<file path="config.mk">
export PLATFORM = ihp-sg13g2
export DESIGN_NAME = regbank_wr16
export DESIGN_NICKNAME = d
export VERILOG_FILES = /design/src/rtl/regbank_wr16_pkg.sv /design/src/rtl/regbank_word.sv /design/src/rtl/regbank_wr16.sv
export SDC_FILE = /design/constraint.sdc
export NUM_CORES = 1
export LEC_CHECK = 0
export BUFFER_PORTS_ARGS = -buffer_cell sg13g2_buf_2
export CORE_MARGIN = 24
export CORE_UTILIZATION = 45
export DETAILED_ROUTE_END_ITERATION = 12
export GPL_ROUTABILITY_DRIVEN = 0
export MAX_ROUTING_LAYER = Metal4
export PLACE_DENSITY = 0.67
export SYNTH_ARGS = -nofsm -noshare
export SYNTH_HDL_FRONTEND = slang
export SYNTH_SLANG_ARGS = --single-unit
</file>
<file path="constraint.sdc">
create_clock -name clk -period 2.15 [get_ports clk]
set_clock_uncertainty 0.1 [all_clocks]
set_input_delay 0.215 -clock clk [delete_from_list [all_inputs] [get_ports clk]]
set_output_delay 0.215 -clock clk [all_outputs]
set_load 0.005 [all_outputs]
</file>
<file path="src/rtl/regbank_wr16_pkg.sv">
// Shared constants for the 16x16 register bank.
// Read mux and write side both import this package.
package regbank_wr16_pkg;

  localparam int REGBANK_WIDTH = 16;
  localparam int REGBANK_DEPTH = 16;
  localparam int REGBANK_AW    = 4;

  typedef enum logic {
    ST_IDLE     = 1'b0,
    ST_CLEARING = 1'b1
  } state_t;

endpackage

</file>
<file path="src/rtl/regbank_word.sv">
// One storage word of the bank.
// Sync clear wins over write enable.
import regbank_wr16_pkg::*;

module regbank_word #(
  parameter int WIDTH = REGBANK_WIDTH
) (
  input  logic             clk,
  input  logic             rst_n,
  input  logic             we,
  input  logic             clr,
  input  logic [WIDTH-1:0] d,
  output logic [WIDTH-1:0] q
);

  always_ff @(posedge clk or negedge rst_n) begin
    if (!rst_n) begin
      q <= '0;
    end else if (clr) begin
      q <= '0;
    end else if (we) begin
      q <= d;
    end
  end

endmodule

</file>
<file path="src/rtl/regbank_wr16.sv">
// Write side of the register bank: address decode,
// sequenced one-word-per-cycle clear, flattened output.
import regbank_wr16_pkg::*;

module regbank_wr16 #(
  parameter int WIDTH     = REGBANK_WIDTH,
  parameter int DEPTH     = REGBANK_DEPTH,
  parameter int ZERO_REG0 = 1,
  localparam int AW       = $clog2(DEPTH)
) (
  input  logic                   clk,
  input  logic                   rst_n,
  input  logic                   wr_valid,
  output logic                   wr_ready,
  input  logic [AW-1:0]          wr_addr,
  input  logic [WIDTH-1:0]       wr_data,
  input  logic                   clr,
  output logic                   busy,
  output logic                   clr_done,
  output logic [WIDTH*DEPTH-1:0] out
);

  state_t        state;
  state_t        state_nx;
  logic [AW-1:0] cnt;
  logic          last;
  logic          clearing;
  logic          accept;
  logic          done_nx;

  assign last = (cnt == AW'(DEPTH - 1));

  always_ff @(posedge clk or negedge rst_n) begin
    if (!rst_n) begin
      state <= ST_IDLE;
    end else begin
      state <= state_nx;
    end
  end

  always_comb begin
    state_nx = state;
    unique case (state)
      ST_IDLE:     if (clr) state_nx = ST_CLEARING;
      ST_CLEARING: if (last) state_nx = ST_IDLE;
    endcase
  end

  // done is registered one cycle early so it lines up
  // with the cycle that clears the last word
  always_comb begin
    wr_ready = (state == ST_IDLE);
    busy     = (state == ST_CLEARING);
    clearing = (state == ST_CLEARING);
    accept   = wr_valid && wr_ready;
    done_nx  = clearing && (cnt == AW'(DEPTH - 2));
  end

  always_ff @(posedge clk or negedge rst_n) begin
    if (!rst_n) begin
      cnt      <= '0;
      clr_done <= 1'b0;
    end else begin
      clr_done <= done_nx;
      if (clearing && !last) begin
        cnt <= cnt + 1'b1;
      end else begin
        cnt <= '0;
      end
    end
  end

  for (genvar i = 0; i < DEPTH; i++) begin : g_word
    localparam bit RO = (ZERO_REG0 != 0) && (i == 0);
    logic we;
    logic wclr;
    assign we   = accept && (wr_addr == AW'(i)) && !RO;
    assign wclr = clearing && (cnt == AW'(i));
    regbank_word #(
      .WIDTH(WIDTH)
    ) u_word (
      .clk  (clk),
      .rst_n(rst_n),
      .we   (we),
      .clr  (wclr),
      .d    (wr_data),
      .q    (out[WIDTH*i +: WIDTH])
    );
  end

endmodule

</file>
Word level (Yosys, flattened, before mapping)
Index checks and enable logic that the tools add are counted.

word-level totals
  word-level logic and storage cells = 136
  bits in read-only memories = 0
  input port bits = 24
  register bits = 262
  latch bits = 0
  RAM bits = 0
  output and inout port bits = 259
  memories kept = 0

cells by class
  $mul = 0
  $lt $le $gt $ge = 0
  shift-type cells = 0
  mux-type cells = 35
  bitwise gates (word level) = 1
  equality and inequality tests = 30
  reduce and logical (&&, ||, !) cells = 50
  add/sub/neg operators = 1
  divide/modulo/power cells = 0

operators by type and width
  cell                                                                   number
  16-bit two-way mux                                                     31
  4-bit equality test, second input constant                             16
  1-bit logical AND                                                      33
  4-bit by 3-bit equality test with 1-bit output, second input constant  8
  2-bit nonzero test                                                     15
  4-bit by 2-bit equality test with 1-bit output, second input constant  4
  4-bit by 1-bit equality test with 1-bit output, second input constant  2
  4-bit by 1-bit adder with 4-bit output, second input constant          1
  4-bit zero test                                                        1
  4-bit two-way mux                                                      1
  1-bit two-way mux                                                      2
  1-bit one-hot mux with 2 select lines                                  1
  1-bit zero test                                                        1
  1-bit NOT                                                              1

Longest topological paths before layout
Gate-level depths: netlist (run 1).

  depth after elaboration = 5
  mapped depth = 8
  gate-level depth less buffers = 4

Hierarchy
A second synthesis (run 1) with hierarchy kept.

second synthesis, totals
  cell total of the unflattened synthesis = 1,159
  area total of the unflattened synthesis = 22,077.6 um2

by module, submodules not included
  module        instances  sequential area each (um2)  area an instance (um2)  cells an instance
  regbank_word  16         783.8                       1,324.5                 68
  regbank_wr16  1          293.9                       885.4                   71

Least setup slack after synthesis (run 1)
OpenSTA, ideal clock, no wires.

  path type = input -> register
  from = input port wr_addr[0]
  to = register g_word[14].u_word.q[10]
  cell stages on the path = 8
  library setup time = 121 ps
  buffers on the path = 4
  path slack = 936 ps
  arrival = 993 ps
  required time = 1,929 ps
  cells stage by stage = buf_4 -> nand2b_1 -> buf_4 -> nor3_2 -> a21o_1 -> buf_2 -> buf_8 -> o21ai_1

on the way
  word-level cells in the longest chain between the ends = 3

ends and longest elaborated chain
  item                          RTL line            source
  start, declared               regbank_wr16.sv:15  input logic [AW-1:0] wr_addr,
  4-bit equality test           regbank_wr16.sv:77  assign we = accept && (wr_addr == AW'(i)) && !RO;
  1-bit logical AND             regbank_wr16.sv:77
  2-bit nonzero test (no line)  --
  end signal, assigned          regbank_word.sv:18  q <= '0;
  end signal, assigned          regbank_word.sv:20  q <= '0;
  end signal, assigned          regbank_word.sv:22  q <= d;
  end, declared                 regbank_word.sv:13  output logic [WIDTH-1:0] q

No other way between the ends.
A chain may end at the register's enable or synchronous reset.

Worst setup path in the final report (run 1)
  from = register state (netlist: busy)
  to = register g_word[6].u_word.q[1]

on the way
  word-level cells in the longest chain between the ends = 4
  elaborated cells on any way between the ends = 6
  those cells by class = mux (1); bitwise (1); reduce/logical (4)

ends and longest elaborated chain
  item                          RTL line            source
  start, declared               regbank_wr16.sv:23  state_t state;
  start signal, assigned        regbank_wr16.sv:37  state <= state_nx;
  1-bit NOT                     regbank_wr16.sv:52  wr_ready = (state == ST_IDLE);
  1-bit logical AND             regbank_wr16.sv:55  accept = wr_valid && wr_ready;
  1-bit logical AND             regbank_wr16.sv:77
  2-bit nonzero test (no line)  --
  end signal, assigned          regbank_word.sv:18
  end signal, assigned          regbank_word.sv:20
  end signal, assigned          regbank_word.sv:22
  end, declared                 regbank_word.sv:13

Several ways; a longest one is shown, not always the timed one.

==> results of run 1 <==
-- synth_stat cells (all sizes together), types with 4 or more instances --
library cell / number
nor2b: 4
and2: 68
buf: 113
nor4: 6
nand2: 212
a21oi: 37
dfrbpq: 246
a21o: 65
or2: 7
o21ai: 176
nand2b: 6
inv: 115
nor3: 13
nor2: 7
-- worst register-to-register path: cells and delay by family, from the launching register on --
kind	cells	stage delay [ns]
simple gates	2	0.54
buf+inv	2	0.37
compound gates	2	0.31
flops	1	0.22
-- sequential cells by signal, indices dropped and copies added, names as in the netlist --
signal and cells:
busy 1, clr_done 1, g_word.u_word.q 240, cnt 4
-- worst min-delay path by stage --
stage,startpoint,endpoint,slack (ns),cells after the start
detailed placement,g_word[7].u_word.q[6],g_word[7].u_word.q[6],0.19,2
global route,wr_data[3],g_word[2].u_word.q[3],0.07,3
CTS,wr_data[7],g_word[14].u_word.q[7],0.07,3
finish,wr_data[11],g_word[14].u_word.q[11],0.09,3
floorplan,g_word[2].u_word.q[0],g_word[2].u_word.q[0],0.18,2
global placement,g_word[3].u_word.q[7],g_word[3].u_word.q[7],0.19,2
-- layout make-up --
type                    instances  area [sq um]  share of cell area (%)
tie cells                      16           116                   0.493
multi-input cells             609          5550                    23.6
flip-flops and latches        246         12100                    51.2
clock inverters                 1          7.26                  0.0308
clock buffers                  41          1660                    7.07
repair buffers                413          3520                    14.9
inverters                     115           626                    2.66
-- per-layer routing --
metal,up-vias,track usage [%]
Metal1,4308,-
Metal2,4201,24.2
Metal3,147,17.3
Metal4,0,0.0668
Metal5,-,-
-- cells in the final DEF, fill, tap and decap left out, types with 2 or more instances in the layout --
cell      netlist  layout
nor2_1          7       7
or2_1           7       7
nand2_1       211     211
or3_1           2       2
nor3_2         12      12
a21oi_1        33      33
buf_16          0      32
nand3_1         2       2
buf_1          75     139
and2_1         68      68
buf_8           7      10
a21oi_2         4       4
nor4_2          3       3
buf_2          22     272
nor4_1          3       3
o21ai_1       176     176
nand2b_1        5       5
inv_1         115     115
a21o_1         65      65
nor2b_1         4       4
dfrbpq_1      246     246
tielo           1      16
xor2_1          2       2
-- cell families after synthesis --
kind of cell / synth area share [%]
DFF: 62.5
buffers and inverters: 8.64
other: 0.0377
AOI/OAI and AO/OA: 14.4
xor gates and xnor gates: 0.226
and+or+nand+nor: 14.2
-- power by group --
group	switching (W)	total [W]	internal, W
Combinational	0.00105	0.00176	0.000715
Sequential	0.000270	0.00743	0.00716
Clock	0.00134	0.00381	0.00247
-- through the flow --
step	std cells	power, W	setup slack [ns]
after floorplan	1099	0.00832	0.936
after global placement	1398	0.00923	0.451
after detailed placement	1398	0.00926	0.458
after CTS	1441	0.0130	0.498
after global routing	1441	0.0134	0.359
final	1441	0.0130	0.504
-- what timing repair did --
action                                  CTS  global route
endpoints found under the hold margin     1             0
hold buffers                              1             0
endpoints found under the setup margin    0             0
setup buffers                             0             0
==> out/results.ini, run 1 <==
[outcome]
status = complete, no violations

[final_layout]
antenna_cells = 0
drive_gt1_share_pct = 23.3
stdcell_area_sq_um = 23500
n_fill_cell = 2272
fin_util_pct = 55.7
layout.nets = 1465
syn_to_final_growth_pct = 22.1

[timing]
tightest_slew_ns = 0.399
period_share_pct = 76.5
slew_headroom_pct = 84.1
grt_setup_unrepaired = no
maxSlewViolCount = 0
hold_viol_final = 0
period_needed_ns = 1.65
fmax_ghz = 0.608
fanout_violations = 0
finalSetupViolCount = 0
timing.hold.ws_ns = 0.0889
finalSetupTns_ns = 0

[floorplanning]
die_area_sq_um = 65000
die_x_um = 255
design.core.area_sq_um = 42200
nWellTaps = 0
start_util_pct = 45.6
rows = 54
die_h_um = 255
ios = 283

[drt]
first_pass_iters = 5
wl_metal4_um = 1200
top_layer_used = Metal4
postRouteAntennaNets = 0
wl_metal3_um = 24400
vias = 8656
wirelength_metal2_um = 25800
wl_um = 51400
wl_per_cell_um = 35.6
drt_iter0_drc = 398
drc_errors = 0
vias_per_cell = 6.01

[clock_tree]
numCtsBuffers = 40
clk_pin_slew_ns = 0.03
clockBufferDepth = 3
h-tree-depth = 3
clock_latency_ns = 0.30
ctsResizeCount = 0
cts_num_sinks = 246
cts_tree = built
cts-root-buf = buf_8

[synth]
yosys.area.top_type_share_pct = 62.5
ys.warnings.count = 1
yosys_register_bits = 246
ys_top_cells_by_area = dfrbpq_1 63%, o21ai_1 8.3%, nand2_1 7.9%, a21o_1 4.3%, inv_1 3.2%
netlist_instances = 1084
synth_area_sq_um = 19300
avgSynthCellArea_sq_um = 17.8
synth_top_area_cell = dfrbpq_1
yosysSeqAreaShare_pct = 62.5
synth-main-ff-cell = dfrbpq_1
synth_cell_type_count = 28

[power_and_ir_drop]
vdd_drop_max_v = 0.0498
powerDensity_nw_per_um2 = 553
p_leak_nw = 1320

[setup_path]
path_cells = or2_1 > buf_1 > nor3_2 > a21oi_2 > buf_1 > a21o_1
crit_required_ns = 2.22
worst-setup-path-type = flop to flop
crit_end = g_word[6].u_word.q[1]
r2r_slack_ns = 0.50
critPathBufInv = 2
critical_path.slowest_cell = nor3_2
r2r-end = g_word[6].u_word.q[1]
cp_num_cells = 6
arrival_ns = 1.72
critPathLaunchType = flop
worstReg2RegStart = busy
crit_top_cell = buf_1
critical_path.endpoint_type = flop
slowest_delay_ns = 0.34
cp_max_fo = 8
ff2ff_path_depth = 6
path_delay_family = simple AND/OR/NAND/NOR gates
crit_start = busy

[placement]
placed_area_sq_um = 21800
portBuffers = 266
dpl.hpwl_um = 39900

[global_routing]
first_global_vias = 9191
grt_pass1_wl_um = 74000
grt_usage_pct = 14.1
gr-total-overflow = 0
grt_max_degree = 9
antenna_found_initial = 0

[flow_run]
drv_cap = 0

[hold_path]
hp-class = input port to flop

Note: power is estimated with default switching activity, not from simulation.
==> run 2, diff against run 1 <==
Settings changed: ABC_AREA from default to 1, PLACE_DENSITY 0.67 to 0.7.
Clock period 2.15 ns to 1.45 ns, I/O delays scaled along.
==> run 2 against run 1 <==
Synthesized cell count increased by 1.7%. Core utilization is 1.4 points higher. Non-clock buffer count is 58 higher. Maximum frequency grew 23%. Die area rose by 1.6%. Power rose by 60%. Critical path depth unchanged. Area after synthesis increased by 2.0%. Combinational power grew 83%. Cell count up 5.6%. Clock power rose by 48%. Critical endpoint is now g_word[11].u_word.q[14]. Largest power group unchanged. Highest routed layer unchanged.
==> out/results.ini, run 2 <==
[synth]
yosys_register_bits = 246
avgSynthCellArea_sq_um = 17.8
ys.warnings.count = 1
ys_top_cells_by_count = 327 x nand3_1, 246 x dfrbpq_1, 189 x nand2_1, 98 x o21ai_1, 47 x inv_1
synth_area_sq_um = 19700
synth_most_common_cell = nand3_1
yosys.area.top_type_share_pct = 61.3
ys_top_cells_by_area = dfrbpq_1 61%, nand3_1 15%, nand2_1 7.0%, o21ai_1 4.5%, buf_4 1.7%
synth-main-ff-cell = dfrbpq_1
yosysSeqAreaShare_pct = 61.3
synth_cell_type_count = 25
netlist_instances = 1102
synth_top_area_cell = dfrbpq_1

[drt]
wl_um = 53700
drc_errors = 0
wl_per_cell_um = 35.3
drt_iter0_drc = 501
vias_per_cell = 6.02
postRouteAntennaNets = 0
first_pass_iters = 5
vias = 9163

[floorplanning]
start_util_pct = 46.1
design.core.area_sq_um = 42600
nWellTaps = 0
ios = 283
die_area_sq_um = 66100
die_h_um = 257
rows = 54
die_x_um = 257

[setup_path]
worstReg2RegStart = cnt[3]
worst-setup-path-type = flop to flop
arrival_ns = 1.40
slowest_delay_ns = 0.27
critical_path.endpoint_type = flop
crit_end = g_word[11].u_word.q[14]
critPathLaunchType = flop
cp_max_fo = 8
ff2ff_path_depth = 6
critical_path.slowest_cell = nor2_1
r2r-end = g_word[11].u_word.q[14]
r2r_slack_ns = 0.12
path_cells = inv_1 > nor2_1 > nand2_2 > buf_1 > nand3_1 > o21ai_1
crit_start = cnt[3]
crit_required_ns = 1.52

[global_routing]
first_global_vias = 9482
grt_usage_pct = 14.5
gr-total-overflow = 0
grt_pass1_wl_um = 76800
grt_max_degree = 9
antenna_found_initial = 0

[clock_tree]
h-tree-depth = 3
clk_pin_slew_ns = 0.03
clock_latency_ns = 0.29
clockBufferDepth = 3
numCtsBuffers = 40
cts_tree = built
cts-root-buf = buf_8
cts_num_sinks = 246

[hold_path]
hp-class = input port to flop
hold_depth = 3

[final_layout]
final_common_cell = nand3_1
n_fill_cell = 2259
syn_to_final_growth_pct = 23.8
register_area_sq_um = 12100
top_register = g_word.u_word.q
layout.cells.most_common_list = 327 x nand3_1, 300 x buf_2, 245 x dfrbpq_1, 189 x nand2_1, 153 x buf_1
layout.cells.non_filler = 1522
antenna_cells = 0
reg.largest.list = g_word.u_word.q (240), cnt (4)
largest_reg_flops = 240
multi_input_area_sq_um = 6010
drive_gt1_share_pct = 25.3
layout.nets = 1546

[power_and_ir_drop]
p_leak_nw = 1310
powerDensity_nw_per_um2 = 857
p_switching_w = 0.00443
total_power_w = 0.0209
switching_share_pct = 21.3
power.internal_w = 0.0164
seqPwrFrac_pct = 57.6
comb_power_share_pct = 15.4
pwr-share-clk_pct = 27.0
vdd_drop_max_v = 0.0169

[timing]
period_share_pct = 92.0
tightest_slew_ns = 0.335
fanout_violations = 0
grt_setup_unrepaired = no
finalSetupTns_ns = 0
hold_viol_final = 0
period_needed_ns = 1.33
finalSetupViolCount = 0
slew_headroom_pct = 86.6
maxSlewViolCount = 0
fmax_ghz = 0.750

[placement]
placed_cells = 1472
dpl.hpwl_um = 42400
portBuffers = 266

[outcome]
status = complete, no violations

[flow_run]
drv_cap = 0

[run 2: power groups by stage]
| stage | clock [W] | sequential, W | combinational (W) |
|---|---|---|---|
| final | 0.00563 | 0.0120 | 0.00322 |
| after floorplan | 0 | 0.0119 | 0.00141 |
| after detailed placement | 0 | 0.0121 | 0.00323 |
| after global routing | 0.00588 | 0.0121 | 0.00358 |
| after global placement | 0 | 0.0121 | 0.00316 |
| after CTS | 0.00565 | 0.0120 | 0.00325 |
[run 2: how the worst min path moves through the flow]
| stage | slack (ns) | to | startpoint |
|---|---|---|---|
| after global placement | 0.18 | g_word[4].u_word.q[10] | g_word[4].u_word.q[10] |
| after detailed placement | 0.18 | g_word[13].u_word.q[9] | g_word[13].u_word.q[9] |
| final | 0.008 | g_word[2].u_word.q[3] | wr_data[3] |
| after floorplan | 0.14 | busy | rst_n |
| after CTS | 0.0003 | g_word[13].u_word.q[5] | wr_data[5] |
| after global routing | 0.006 | g_word[9].u_word.q[10] | wr_data[10] |
[run 2: kinds of logic (layout without fill, tap and decap cells)]
logic type | Yosys count | count (layout) | synth area share [%]
AND/OR/NAND/NOR | 596 | 596 | 26.0
other | 1 | 16 | 0.0369
AO/OA/AOI/OAI | 99 | 99 | 4.57
buffers and inverters | 160 | 565 | 8.08
flip-flops | 246 | 246 | 61.3
[run 2: area by class of cell]
type	instances	area share (%)
flip-flops and latches	246	49.5
clock inverters	1	0.0298
clock buffers	41	6.84
repair buffers	471	17.1
inverters	52	1.33
tie cells	16	0.477
multi-input cells	695	24.7
[run 2: timing repair]
item,CTS,global route
setup buffers,0,0
hold endpoints to repair,11,1
hold buffers,7,1
gates resized for setup,0,2
setup endpoints to repair,0,25
[run 2: metrics by stage]
stage | utilization [%] | instance area [sq um] | hold WS [ns] | setup WS (ns)
after detailed placement | 52.8 | 22500 | 0.184 | 0.0927
after global routing | 57.1 | 24300 | 0.00575 | 0.0189
final | 57.1 | 24300 | 0.00840 | 0.116
after CTS | 57.0 | 24300 | 0.000308 | 0.0854
after floorplan | - | 19800 | 0.142 | 0.357
after global placement | 52.8 | 22500 | 0.179 | 0.132
[run 2: worst max-delay path: cells and delay by family, from the launching register on]
family / cells / cell delay [ns]
buffers and inverters: 2 / 0.25
and+or+nand+nor: 3 / 0.59
AOI/OAI and AO/OA: 1 / 0.05
DFF: 1 / 0.22
[run 2: per-layer routing]
layer,global-route usage [%],vias up,wire (um)
Metal5,-,-,0
Metal4,0.112,0,918
Metal3,18.0,125,25500
Metal2,24.6,4332,27200
Metal1,-,4706,-
==> run 3, diff against run 2 <==
Settings changed: PLACE_DENSITY 0.7 to default, PLACE_DENSITY_LB_ADDON from default to 0.08, SLEW_MARGIN from default to 0, TNS_END_PERCENT from default to 30.
==> run 3 against run 2 <==
Via count is 0.45% lower. Register-to-register slack about the same. Sequential share of layout area down 0.28 points. Largest cell class unchanged.
==> out/results.ini, run 3 (synthesized netlist as in run 2, its figures left out) <==
[final_layout]
layout.cells.most_common_list = 327 x nand3_1, 300 x buf_2, 245 x dfrbpq_1, 189 x nand2_1, 147 x buf_1
register_area_sq_um = 12100
largest_reg_flops = 240
syn_to_final_growth_pct = 24.5
top_register = g_word.u_word.q
layout.nets = 1551
final_common_cell = nand3_1
reg.largest.list = g_word.u_word.q (240), cnt (4)
multi_input_area_sq_um = 6010
drive_gt1_share_pct = 25.6
n_fill_cell = 2322
antenna_cells = 0
fin_util_pct = 57.4

[drt]
wl_um = 53200
wirelength_metal2_um = 26600
wl_metal3_um = 25400
wl_metal4_um = 1210
vias = 9122
postRouteAntennaNets = 0
drt_iter0_drc = 469
drc_errors = 0
first_pass_iters = 4
vias_per_cell = 5.97
wl_per_cell_um = 34.8

[floorplanning]
ios = 283
die_h_um = 257
die_area_sq_um = 66100
rows = 54
design.core.area_sq_um = 42600
nWellTaps = 0
die_x_um = 257
start_util_pct = 46.1

[global_routing]
first_global_vias = 9611
grt_usage_pct = 14.4
antenna_found_initial = 0
grt_max_degree = 9
gr-total-overflow = 0
grt_pass1_wl_um = 76100

[timing]
slew_headroom_pct = 87.3
period_needed_ns = 1.35
hold_viol_final = 0
tightest_slew_ns = 0.318
finalSetupTns_ns = 0
fanout_violations = 0
period_share_pct = 93.0
layout_setup_ws_ns = 0.101
finalSetupViolCount = 0
fmax_ghz = 0.741
maxSlewViolCount = 0
grt_setup_unrepaired = no

[power_and_ir_drop]
vdd_drop_max_v = 0.0434
p_leak_nw = 1290
switching_share_pct = 21.0
seqPwrFrac_pct = 57.6
powerDensity_nw_per_um2 = 850
p_switching_w = 0.00437
comb_power_share_pct = 15.2
power.internal_w = 0.0164
pwr-share-clk_pct = 27.1

[setup_path]
critPathLaunchType = flop
worst-setup-path-type = flop to flop
ff2ff_path_depth = 7
r2r-end = g_word[5].u_word.q[0]
worstReg2RegStart = busy
path_delay_family = simple AND/OR/NAND/NOR gates
path_cells = inv_16 > buf_2 > nor3_2 > nand2_2 > buf_1 > nand3_1 > nand2_1
slowest_delay_ns = 0.26
critical_path.slowest_cell = dfrbpq_2
r2r_slack_ns = 0.10
arrival_ns = 1.42
crit_required_ns = 1.52
critical_path.endpoint_type = flop
cp_max_fo = 8
critPathBufInv = 3

[hold_path]
hold_start = wr_data[13]
worst_hold_path.endpoint = g_word[6].u_word.q[13]
hold_depth = 3
hp-class = input port to flop

[clock_tree]
clockBufferDepth = 3
cts-root-buf = buf_8
cts_tree = built
cts_num_sinks = 246
h-tree-depth = 3
clock_latency_ns = 0.29
clk_pin_slew_ns = 0.03
numCtsBuffers = 40

[placement]
portBuffers = 266
pre_cts_ws_ns = 0.0325
dpl.hpwl_um = 42200

[flow_run]
drv_cap = 0

[outcome]
status = complete, no violations

## run 3: cell count changes in the layout (fill, tap and decap cells not counted), sizes merged
cell         previous run  this run
dlygate4sd3             8        12
buf                   504       505
## run 3: worst reg2reg max path: stages, from the launching register on
cell,delay [ns]
dfrbpq_2,0.26
inv_16,0.04
buf_2,0.12
nor3_2,0.17
nand2_2,0.19
buf_1,0.19
nand3_1,0.08
nand2_1,0.06
## run 3: worst max path at each step
stage	startpoint	end	slack, ns	depth (start not counted)
final	busy	g_word[5].u_word.q[0]	0.10	7
after global placement	busy	g_word[14].u_word.q[13]	0.08	7
after detailed placement	busy	g_word[14].u_word.q[6]	0.03	7
after CTS	busy	g_word[14].u_word.q[6]	0.01	7
after floorplan	busy	g_word[13].u_word.q[0]	0.36	9
after global routing	cnt[0]	g_word[15].u_word.q[11]	0.01	6
## run 3: layout make-up
class | count | share of cell area [%]
Multi-Input combinational cell | 695 | 24.6
Clock inverter | 1 | 0.0297
Sequential cell | 246 | 49.3
Timing Repair Buffer | 476 | 17.6
Tie cell | 16 | 0.475
Inverter | 52 | 1.32
Clock buffer | 41 | 6.80
## run 3: per-layer routing
layer | global-route usage [%] | vias to the layer above | share of wire, %
Metal5 | - | - | 0
Metal4 | 0.317 | 0 | 2.3
Metal3 | 17.8 | 133 | 48
Metal2 | 24.1 | 4276 | 50
Metal1 | - | 4713 | -
## run 3: timing repair
item	in CTS	in global routing
hold buffers	11	1
endpoints found under the hold margin	21	1
setup buffers	0	1
resized for setup	0	2
endpoints found under the setup margin	0	97
## run 3: power groups by stage
stage | clock, W | sequential [W] | combinational (W)
2_1_floorplan | 0 | 0.0119 | 0.00141
3_3_place_gp | 0 | 0.0121 | 0.00315
3_5_place_dp | 0 | 0.0121 | 0.00321
4_1_cts | 0.00566 | 0.0120 | 0.00323
5_1_grt | 0.00590 | 0.0121 | 0.00355
6_report | 0.00564 | 0.0120 | 0.00317
## run 3: per-stage QoR
stage / power [W] / instances / cell area (sq um) / hold slack [ns]
finish: 0.0208 / 1527 / 24500 / 0.00447
CTS: 0.0209 / 1525 / 24400 / 0.00619
floorplan: 0.0133 / 1117 / 19800 / 0.142
detailed placement: 0.0153 / 1472 / 22600 / 0.183
global placement: 0.0152 / 1472 / 22600 / 0.180
global route: 0.0216 / 1527 / 24500 / 0.0173
